### config.mk
export PLATFORM = ihp-sg13g2
export DESIGN_NAME = bpred_btb
export DESIGN_NICKNAME = d
export VERILOG_FILES = /design/src/rtl/bpred_pkg.sv /design/src/rtl/sat_counter_array.sv /design/src/rtl/bpred_btb.sv
export SDC_FILE = /design/constraint.sdc
export NUM_CORES = 2
export LEC_CHECK = 0
export BUFFER_PORTS_ARGS = -buffer_cell sg13g2_buf_2
export CORE_MARGIN = 20
export CORE_UTILIZATION = 35
export DETAILED_ROUTE_END_ITERATION = 8
export REMOVE_ABC_BUFFERS = 1
export SLEW_MARGIN = 25
export SYNTH_ARGS = -nofsm -noshare
export SYNTH_HDL_FRONTEND = slang
export SYNTH_SLANG_ARGS = --single-unit
### constraint.sdc
create_clock -name clk -period 4.1 [get_ports clk]
set_input_delay 0.82 -clock clk [delete_from_list [all_inputs] [get_ports clk]]
set_output_delay 0.82 -clock clk [all_outputs]
set_load 0.05 [all_outputs]
### src/rtl/bpred_pkg.sv
// Shared definitions for the branch target buffer: counter states, the
// counter update operations, the lookup entry view and the saturating step.
package bpred_pkg;

  localparam int MAX_PC_W  = 64;
  localparam int MAX_CNT_W = 4;

  // Named states of the classic 2-bit predictor counter.
  localparam logic [1:0] CNT2_SNT = 2'd0;
  localparam logic [1:0] CNT2_WNT = 2'd1;
  localparam logic [1:0] CNT2_WT  = 2'd2;
  localparam logic [1:0] CNT2_ST  = 2'd3;

  typedef enum logic [1:0] {
    CNT_HOLD = 2'd0,
    CNT_INC  = 2'd1,
    CNT_DEC  = 2'd2,
    CNT_INIT = 2'd3
  } cnt_op_e;

  // Fields are sized for the widest configuration; callers zero-extend.
  typedef struct packed {
    logic                 valid;
    logic [MAX_PC_W-1:0]  tag;
    logic [MAX_PC_W-1:0]  target;
    logic [MAX_CNT_W-1:0] cnt;
  } btb_entry_t;

  function automatic logic [MAX_CNT_W-1:0] cnt_sat_step(
    input logic [MAX_CNT_W-1:0] cnt,
    input logic [MAX_CNT_W-1:0] cnt_max,
    input logic                 up
  );
    logic [MAX_CNT_W-1:0] res;
    if (up) begin
      res = (cnt >= cnt_max) ? cnt : cnt + 4'd1;
    end else begin
      res = (cnt == 4'd0) ? cnt : cnt - 4'd1;
    end
    return res;
  endfunction

endpackage

### src/rtl/sat_counter_array.sv
// Array of saturating prediction counters: one combinational read port and
// one read-modify-write port, cleared by synchronous reset.
module sat_counter_array
  import bpred_pkg::*;
#(
  parameter  int ENTRIES = 64,
  parameter  int CNT_W   = 2,
  localparam int IW      = $clog2(ENTRIES)
) (
  input  logic            clk,
  input  logic            rst,
  input  logic [IW-1:0]   rd_idx,
  output logic [CNT_W-1:0] rd_cnt,
  input  logic [IW-1:0]   wr_idx,
  input  cnt_op_e         wr_op
);

  localparam logic [MAX_CNT_W-1:0] CNT_MAX  = MAX_CNT_W'((2 ** CNT_W) - 1);
  localparam logic [CNT_W-1:0]     CNT_WEAK = CNT_W'(2 ** (CNT_W - 1));

  logic [CNT_W-1:0] cnt_r [ENTRIES];
  logic [CNT_W-1:0] wr_cur_s;
  logic [CNT_W-1:0] wr_next_s;

  assign rd_cnt   = cnt_r[rd_idx];
  assign wr_cur_s = cnt_r[wr_idx];

  // Next value of the counter addressed by the write port.
  always_comb begin
    wr_next_s = wr_cur_s;
    case (wr_op)
      CNT_INC:  wr_next_s = CNT_W'(cnt_sat_step(MAX_CNT_W'(wr_cur_s), CNT_MAX, 1'b1));
      CNT_DEC:  wr_next_s = CNT_W'(cnt_sat_step(MAX_CNT_W'(wr_cur_s), CNT_MAX, 1'b0));
      CNT_INIT: wr_next_s = CNT_WEAK;
      default:  wr_next_s = wr_cur_s;
    endcase
  end

  // Counter storage; reset wins over a concurrent write.
  always_ff @(posedge clk) begin
    if (rst) begin
      for (int i = 0; i < ENTRIES; i++) begin
        cnt_r[i] <= '0;
      end
    end else if (wr_op != CNT_HOLD) begin
      cnt_r[wr_idx] <= wr_next_s;
    end
  end

endmodule

### src/rtl/bpred_btb.sv
// Branch target buffer with saturating counters and optional gshare indexing:
// same-cycle prediction for fetch, training and mispredict detection at decode.
module bpred_btb
  import bpred_pkg::*;
#(
  parameter  int ENTRIES = 64,
  parameter  int PC_W    = 32,
  parameter  int CNT_W   = 2,
  parameter  int GHR_W   = 0,
  parameter  int STAT_W  = 16,
  localparam int IW      = $clog2(ENTRIES)
) (
  input  logic              clk,
  input  logic              rst,
  input  logic [PC_W-1:0]   pc_f,
  output logic              pred_hit,
  output logic              pred_taken,
  output logic [PC_W-1:0]   pred_target,
  output logic [IW-1:0]     pred_idx,
  input  logic              upd_valid,
  input  logic [PC_W-1:0]   upd_pc,
  input  logic [IW-1:0]     upd_idx,
  input  logic              upd_pred_taken,
  input  logic [PC_W-1:0]   upd_pred_target,
  input  logic              upd_taken,
  input  logic [PC_W-1:0]   upd_target,
  output logic              mispredict_taken,
  output logic              mispredict_not_taken,
  output logic              mispredict_target,
  output logic [STAT_W-1:0] stat_branches,
  output logic [STAT_W-1:0] stat_mispredicts
);

  localparam int TAG_W = PC_W - IW - 2;

  logic              valid_r  [ENTRIES];
  logic [TAG_W-1:0]  tag_r    [ENTRIES];
  logic [PC_W-1:0]   target_r [ENTRIES];

  logic [IW-1:0]     hist_idx_s;
  logic [IW-1:0]     lk_idx_s;
  logic [CNT_W-1:0]  lk_cnt_s;
  btb_entry_t        lk_s;
  logic              upd_hit_s;
  logic              mp_any_s;
  cnt_op_e           upd_op_s;

  generate
    if (GHR_W > 0) begin : g_ghr
      logic [GHR_W-1:0] ghr_r;
      // Committed branch history, shifted in at resolution.
      always_ff @(posedge clk) begin
        if (rst) begin
          ghr_r <= '0;
        end else if (upd_valid) begin
          ghr_r <= GHR_W'({ghr_r, upd_taken});
        end
      end
      assign hist_idx_s = IW'(ghr_r);
    end else begin : g_no_ghr
      assign hist_idx_s = '0;
    end
  endgenerate

  assign lk_idx_s = pc_f[IW+1:2] ^ hist_idx_s;
  assign pred_idx = lk_idx_s;

  // Gather the entry addressed by the fetch PC.
  always_comb begin
    lk_s        = '0;
    lk_s.valid  = valid_r[lk_idx_s];
    lk_s.tag    = MAX_PC_W'(tag_r[lk_idx_s]);
    lk_s.target = MAX_PC_W'(target_r[lk_idx_s]);
    lk_s.cnt    = MAX_CNT_W'(lk_cnt_s);
  end

  assign pred_hit    = lk_s.valid && (lk_s.tag == MAX_PC_W'(pc_f[PC_W-1:IW+2]));
  assign pred_taken  = pred_hit && lk_s.cnt[CNT_W-1];
  assign pred_target = pred_hit ? lk_s.target[PC_W-1:0] : '0;

  assign upd_hit_s = valid_r[upd_idx] && (tag_r[upd_idx] == upd_pc[PC_W-1:IW+2]);

  // The three cases are disjoint in (predicted, actual), so at most one fires.
  assign mispredict_taken     = upd_valid && !upd_pred_taken && upd_taken;
  assign mispredict_not_taken = upd_valid && upd_pred_taken && !upd_taken;
  assign mispredict_target    = upd_valid && upd_pred_taken && upd_taken &&
                                (upd_pred_target != upd_target);
  assign mp_any_s = mispredict_taken || mispredict_not_taken || mispredict_target;

  // Counter action for the resolved branch; not-taken misses never allocate.
  always_comb begin
    upd_op_s = CNT_HOLD;
    if (upd_valid) begin
      if (upd_hit_s) begin
        upd_op_s = upd_taken ? CNT_INC : CNT_DEC;
      end else if (upd_taken) begin
        upd_op_s = CNT_INIT;
      end else begin
        upd_op_s = CNT_HOLD;
      end
    end else begin
      upd_op_s = CNT_HOLD;
    end
  end

  sat_counter_array #(
    .ENTRIES (ENTRIES),
    .CNT_W   (CNT_W)
  ) u_cnt (
    .clk    (clk),
    .rst    (rst),
    .rd_idx (lk_idx_s),
    .rd_cnt (lk_cnt_s),
    .wr_idx (upd_idx),
    .wr_op  (upd_op_s)
  );

  // Valid bits; a taken branch either refreshes a hit or allocates.
  always_ff @(posedge clk) begin
    if (rst) begin
      for (int i = 0; i < ENTRIES; i++) begin
        valid_r[i] <= 1'b0;
      end
    end else if (upd_valid && upd_taken) begin
      valid_r[upd_idx] <= 1'b1;
    end
  end

  // Tag and target payload, left uninitialised across reset.
  always_ff @(posedge clk) begin
    if (!rst && upd_valid && upd_taken) begin
      tag_r[upd_idx]    <= upd_pc[PC_W-1:IW+2];
      target_r[upd_idx] <= upd_target;
    end
  end

  // Saturating branch and mispredict counters.
  always_ff @(posedge clk) begin
    if (rst) begin
      stat_branches    <= '0;
      stat_mispredicts <= '0;
    end else begin
      if (upd_valid && (stat_branches != '1)) begin
        stat_branches <= stat_branches + STAT_W'(1);
      end
      if (mp_any_s && (stat_mispredicts != '1)) begin
        stat_mispredicts <= stat_mispredicts + STAT_W'(1);
      end
    end
  end

endmodule

Word-level counts from Yosys, hierarchy flattened
Memory sizes are Yosys's and may differ from the RTL's.
Index checks and enable logic that the tools add are counted.
{"block": "totals", "wordCells": 66, "memories": 4, "ramBits": 3776, "regBits": 32, "out_inout_bits": 75, "inputBits": 139}
{"name": "target_r", "depth": 64, "word_bits": 32, "read_ports": 1, "rd_clocked_by_memory_dff": 0, "wr": 1, "line": "bpred_btb.sv:38", "text": "logic [PC_W-1:0] target_r [ENTRIES];"}
{"name": "tag_r", "depth": 64, "word_bits": 24, "read_ports": 2, "rd_clocked_by_memory_dff": 0, "wr": 1, "line": "bpred_btb.sv:37", "text": "logic [TAG_W-1:0] tag_r [ENTRIES];"}
{"name": "u_cnt.cnt_r", "depth": 64, "word_bits": 2, "read_ports": 2, "rd_clocked_by_memory_dff": 0, "wr": 64, "line": "sat_counter_array.sv:21", "text": "logic [CNT_W-1:0] cnt_r [ENTRIES];"}
{"name": "valid_r", "depth": 64, "word_bits": 1, "read_ports": 2, "rd_clocked_by_memory_dff": 0, "wr": 64, "line": "bpred_btb.sv:36", "text": "logic valid_r [ENTRIES];"}
{"block": "op_classes", "eq_ne": 8, "order_cmp": 1, "add_sub_neg": 4, "reduce_logical": 23, "muxes": 24}
{"op": "$eq 24x24->1", "count": 2}
{"op": "$add 16x1->16 const B", "count": 2}
{"op": "$mux 32", "count": 1}
{"op": "$ne 16x16->1 const B", "count": 2}
{"op": "$ne 32x32->1", "count": 1}
{"op": "$logic_and 1x1->1", "count": 14}
{"op": "$mux 2", "count": 7}
{"op": "$mux 1", "count": 13}
{"op": "$mux 6", "count": 2}
{"op": "$pmux 2 s3", "count": 1}
{"op": "$eq 2x2->1 const B", "count": 2}
{"op": "$logic_not 1->1", "count": 3}
{"op": "$add 2x1->2 const B", "count": 1}
{"op": "$eq 2x1->1 const B", "count": 1}
{"op": "$ge 2x2->1 const B", "count": 1}
{"op": "$logic_not 2->1", "count": 1}
{"op": "$logic_or 1x1->1", "count": 2}
{"op": "$reduce_bool 2->1", "count": 1}
{"op": "$reduce_or 2->1", "count": 1}
{"op": "$sub 2x1->2 const B", "count": 1}
{"op": "$reduce_or 1->1", "count": 1}

Logic depth before layout (Yosys ltp)
An unclocked memory read counts as a cell.
{"block": "logic_depth", "depth_word": 11, "depth_mapped": 22, "ltp_nobuf": 12}

By module
Synthesis repeated with hierarchy kept, for this count alone.
{"block": "hier_totals", "hier_cells": 13024, "area_unflattened_um2": 351629.4}
{"module": "bpred_btb", "cells_each": 12259, "seq_area_each_um2": 180278.8, "instances": 1, "area_each_um2": 336403.4}
{"module": "sat_counter_array", "cells_each": 765, "seq_area_each_um2": 6270.6, "instances": 1, "area_each_um2": 15225.9}

Worst setup path before layout
No wires, ideal clock.
{"block": "synth_timing", "path_type": "input to output", "startpoint": "input port pc_f[3]", "endpoint": "output port pred_target[14]", "cell_stages": 12, "arrival_time_ns": 3.018, "setup_slack_ns": 0.262, "required_ns": 3.280, "path_buffers": 6, "path_cell_list": "buf_4 buf_2 buf_2 buf_2 mux4_1 mux4_1 xor2_1 nor4_1 nand4_1 buf_2 buf_2 nor2_1"}
{"block": "synth_between", "elab_chain_cells": 4, "word_cells_on_any_way": 6, "cone_classes": "eq/ne (1); mux (1); reduce/logical (1); memory (3)"}
{"element": "from (decl)", "line": "bpred_btb.sv:15", "text": "input logic [PC_W-1:0] pc_f,"}
{"element": "$mem_v2 64x24"}
{"element": "$eq 24x24->1", "line": "bpred_btb.sv:77", "text": "assign pred_hit = lk_s.valid && (lk_s.tag == MAX_PC_W'(pc_f[PC_W-1:IW+2]));"}
{"element": "$logic_and 1x1->1", "line": "bpred_btb.sv:77"}
{"element": "$mux 32 *", "line": "bpred_btb.sv:79", "text": "assign pred_target = pred_hit ? lk_s.target[PC_W-1:0] : '0;"}
{"element": "to (decl)", "line": "bpred_btb.sv:18", "text": "output logic [PC_W-1:0] pred_target,"}
Every way passes the cells marked *; elsewhere a longest branch is shown, timed or not.

Worst setup path in the final report
{"block": "layout_timing", "startpoint": "input port pc_f[2]", "endpoint": "output port pred_hit"}
{"block": "layout_between", "elab_chain_cells": 3, "word_cells_on_any_way": 4, "cone_classes": "eq/ne (1); reduce/logical (1); memory (2)"}
{"element": "$mem_v2 64x24"}
{"element": "$eq 24x24->1", "line": "bpred_btb.sv:77"}
{"element": "$logic_and 1x1->1 *", "line": "bpred_btb.sv:77"}
{"element": "to (decl)", "line": "bpred_btb.sv:16", "text": "output logic pred_hit,"}
Marked as above.

==> flow_summary.json <==
{
  "run_status": "finished, violations left",
  "violations": "fanout limit, setup timing",
  "synth-main-ff-cell": "dfrbpq_1",
  "htreeDepth": 7,
  "critPathSlowestCell": "nand4_1",
  "worst_pin_slew_ns": 0.9816,
  "path_buf_inv": 15,
  "synth_most_common_cell": "mux2_1",
  "cts_made_buffers": 673,
  "grt_max_degree": 17,
  "path_cells": "buf_8 > buf_16 > buf_1 > buf_1 > mux4_1 > mux4_1 > mux4_1 > xnor2_1 > nand4_1 > buf_4 > nor3_2 > buf_4 > nand4_1 > buf_2 > buf_8 > buf_1 > buf_8 > buf_8 > buf_16 > buf_2 > inv_4 > buf_8",
  "core-area_um2": 983500,
  "critPathKind": "primary input to primary output",
  "dp_cells": 17930,
  "clkLatencyLatePin_ns": 0.58,
  "design.die.area_um2": 1069000,
  "rows": 262,
  "power.total_w": 0.09694,
  "top_layer_used": "Metal5",
  "fmax_ghz": 0.2107,
  "worstPathRequired_ns": 3.28,
  "root_buffer": "buf_16",
  "drive_above_1_share_pct": 11.58,
  "cts_tree": "built",
  "synth.area.top_cells": "dfrbpq_1, mux2_1, mux4_1, buf_1, a22oi_1",
  "place.gp.congestion": 0.5093,
  "holdCritStartpoint": "valid_r[47]$_DFF_P_",
  "via_count": 125746,
  "antenna_found_initial": 26,
  "wl_mm": 951.6,
  "synth_area_per_cell_um2": 26.94,
  "dpl.hpwl_mm": 723.5,
  "fin_skew_ns": 0.02496,
  "grt_remaining_overflow": 0,
  "metal2_length_mm": 454.8,
  "slew_viol_final": 0,
  "start_kind": "primary input",
  "worst_slack_ns": -0.6456,
  "setup_viol": 34,
  "p_per_area_nw_per_um2": 229.6,
  "netlist.area_leader.share_pct": 53.98,
  "clock_path_buffers": 5,
  "syn_inst": 12828,
  "drv_cap": 0,
  "track_usage_pct": 11.06,
  "grt_pass1_vias": 130229,
  "hold_class": "flip-flop to flip-flop",
  "cp.arrival_ns": 3.93,
  "stdcell_count": 18683,
  "slowest_delay_ns": 0.31,
  "slew_headroom_pct": 60.85,
  "netlist_area_um2": 345600,
  "path_delay_family": "buffers and inverters",
  "numPortBuffers": 203,
  "r2r-start": "tag_r[57][9]$_DFFE_PP_",
  "synthToLayoutAreaGrowth_pct": 22.18,
  "io_pins": 214,
  "finalCritPeriodShare_pct": 115.7,
  "hold_viol": 0,
  "endpoint_kind": "primary output",
  "min_period_ns": 4.746,
  "static-leakage-power_nw": 38230,
  "first_pass_iters": 5,
  "vdd_drop_max_mv": 6.393,
  "crit_start": "pc_f[2]",
  "start_util_pct": 35.14,
  "wl_metal3_mm": 451.0,
  "synth.yosys.warnings": 1,
  "die_w_mm": 1.034,
  "synth.distinct_cells": 36,
  "drc": 0,
  "wl_metal4_mm": 42.14,
  "place_ws_ns": -1.576,
  "crit_fanout": 6,
  "grt_pass1_wl_mm": 1286,
  "fanout_violations": 8,
  "post_drt_wl_per_cell_um": 50.94,
  "utilization_pct": 42.93,
  "rsz0062_at_grt": "true",
  "synth-seq-cells": 3808,
  "cts.clk_slew.worst_paths_ns": 0.02,
  "ant_nets": 0,
  "tns_ns": -19.04,
  "yosysSeqAreaShare_pct": 53.98,
  "fin_nets": 18762,
  "synth.top_cells.by_count": "mux2_1, dfrbpq_1, mux4_1",
  "cp_common_cell": "buf_8",
  "cts_sinks": 3808,
  "taps": 0,
  "first_iter_violations": 9131,
  "via_per_inst": 6.731,
  "die_h_mm": 1.034,
  "synth_area_leader_cell": "dfrbpq_1"
}
==> cell usage in the layout, fill, tap and decap left out, drive strengths merged, types with 57 or more instances in the layout <==
| master | n |
|---|---|
| a21oi | 144 |
| a221oi | 128 |
| a22oi | 371 |
| buf | 3564 |
| dfrbpq | 3808 |
| mux2 | 4028 |
| mux4 | 1280 |
| nand2 | 143 |
| nand2b | 125 |
| nand3 | 72 |
| nand4 | 57 |
| nor2 | 203 |
| nor2b | 196 |
| nor3 | 62 |
| o21ai | 288 |
| tiehi | 3808 |
| xor2 | 60 |
==> routing by layer <==
layer | global-route usage, % | up-vias
Metal1 | - | 60422
Metal2 | 24.64 | 61207
Metal3 | 19.23 | 3953
Metal4 | 0.7175 | 164
Metal5 | 0.1261 | -
==> where the power goes <==
| part | internal, W | switching [W] |
|---|---|---|
| clock | 0.0252 | 0.0124 |
| sequential | 0.0526 | 0.000766 |
| combinational | 0.00323 | 0.00275 |
==> stage by stage <==
step	hold slack, ns	cell area [µm²]
after detailed placement	0.2954	388500
final	0.3055	422300
after global placement	0.2906	388500
after global routing	0.2674	422100
after CTS	0.2030	422100
after floorplan	0.2753	357900
==> what timing repair did <==
action	in CTS	in global routing
setup buffers	20	7
gates resized for setup	153	15
hold buffers	0	0
pin swaps	18	3
setup endpoints to repair	34	34
==> worst min-delay path, cell delays in order (launching register included) <==
cell and delay, ns:
dfrbpq_1 0.19, nand2b_1 0.05, o21ai_1 0.04
==> sequential cells by signal, summed over array words and instances, names as in the netlist <==
signal	flops
u_cnt.cnt_r	128
stat_mispredicts	16
valid_r	64
target_r	2048
tag_r	1536
stat_branches	16
==> cell families (layout without fill, tap and decap cells) <==
family	Yosys count	count (layout)	synth area share, %
buffers and inverters	1593	3615	4.515
muxes	5308	5308	35.26
other	1	3834	0.002100
xor gates and xnor gates	97	97	0.4074
AOI/OAI and AO/OA	976	976	3.002
DFF	3808	3808	53.98
and+or+nand+nor	1045	1045	2.831
==> final timing paths <==
kind	endpoint	slack, ns	depth (start not counted)
setup / recovery	pred_hit	-0.65	22
hold / removal	valid_r[47]$_DFF_P_	0.31	2
setup reg to reg	u_cnt.cnt_r[50][1]$_SDFFCE_PN0P_	1.13	17
hold reg to reg	valid_r[47]$_DFF_P_	0.31	2
==> cell type report <==
class	instances	area (µm²)
tie cells	3808	27640
diodes	26	141.5
inverters	51	286.7
fillers	54845	561300
repair buffers	2855	31920
clock buffers	709	32160
flip-flops and latches	3808	186500
multi-input cells	7426	143600
(Power assumes the default switching activity.)
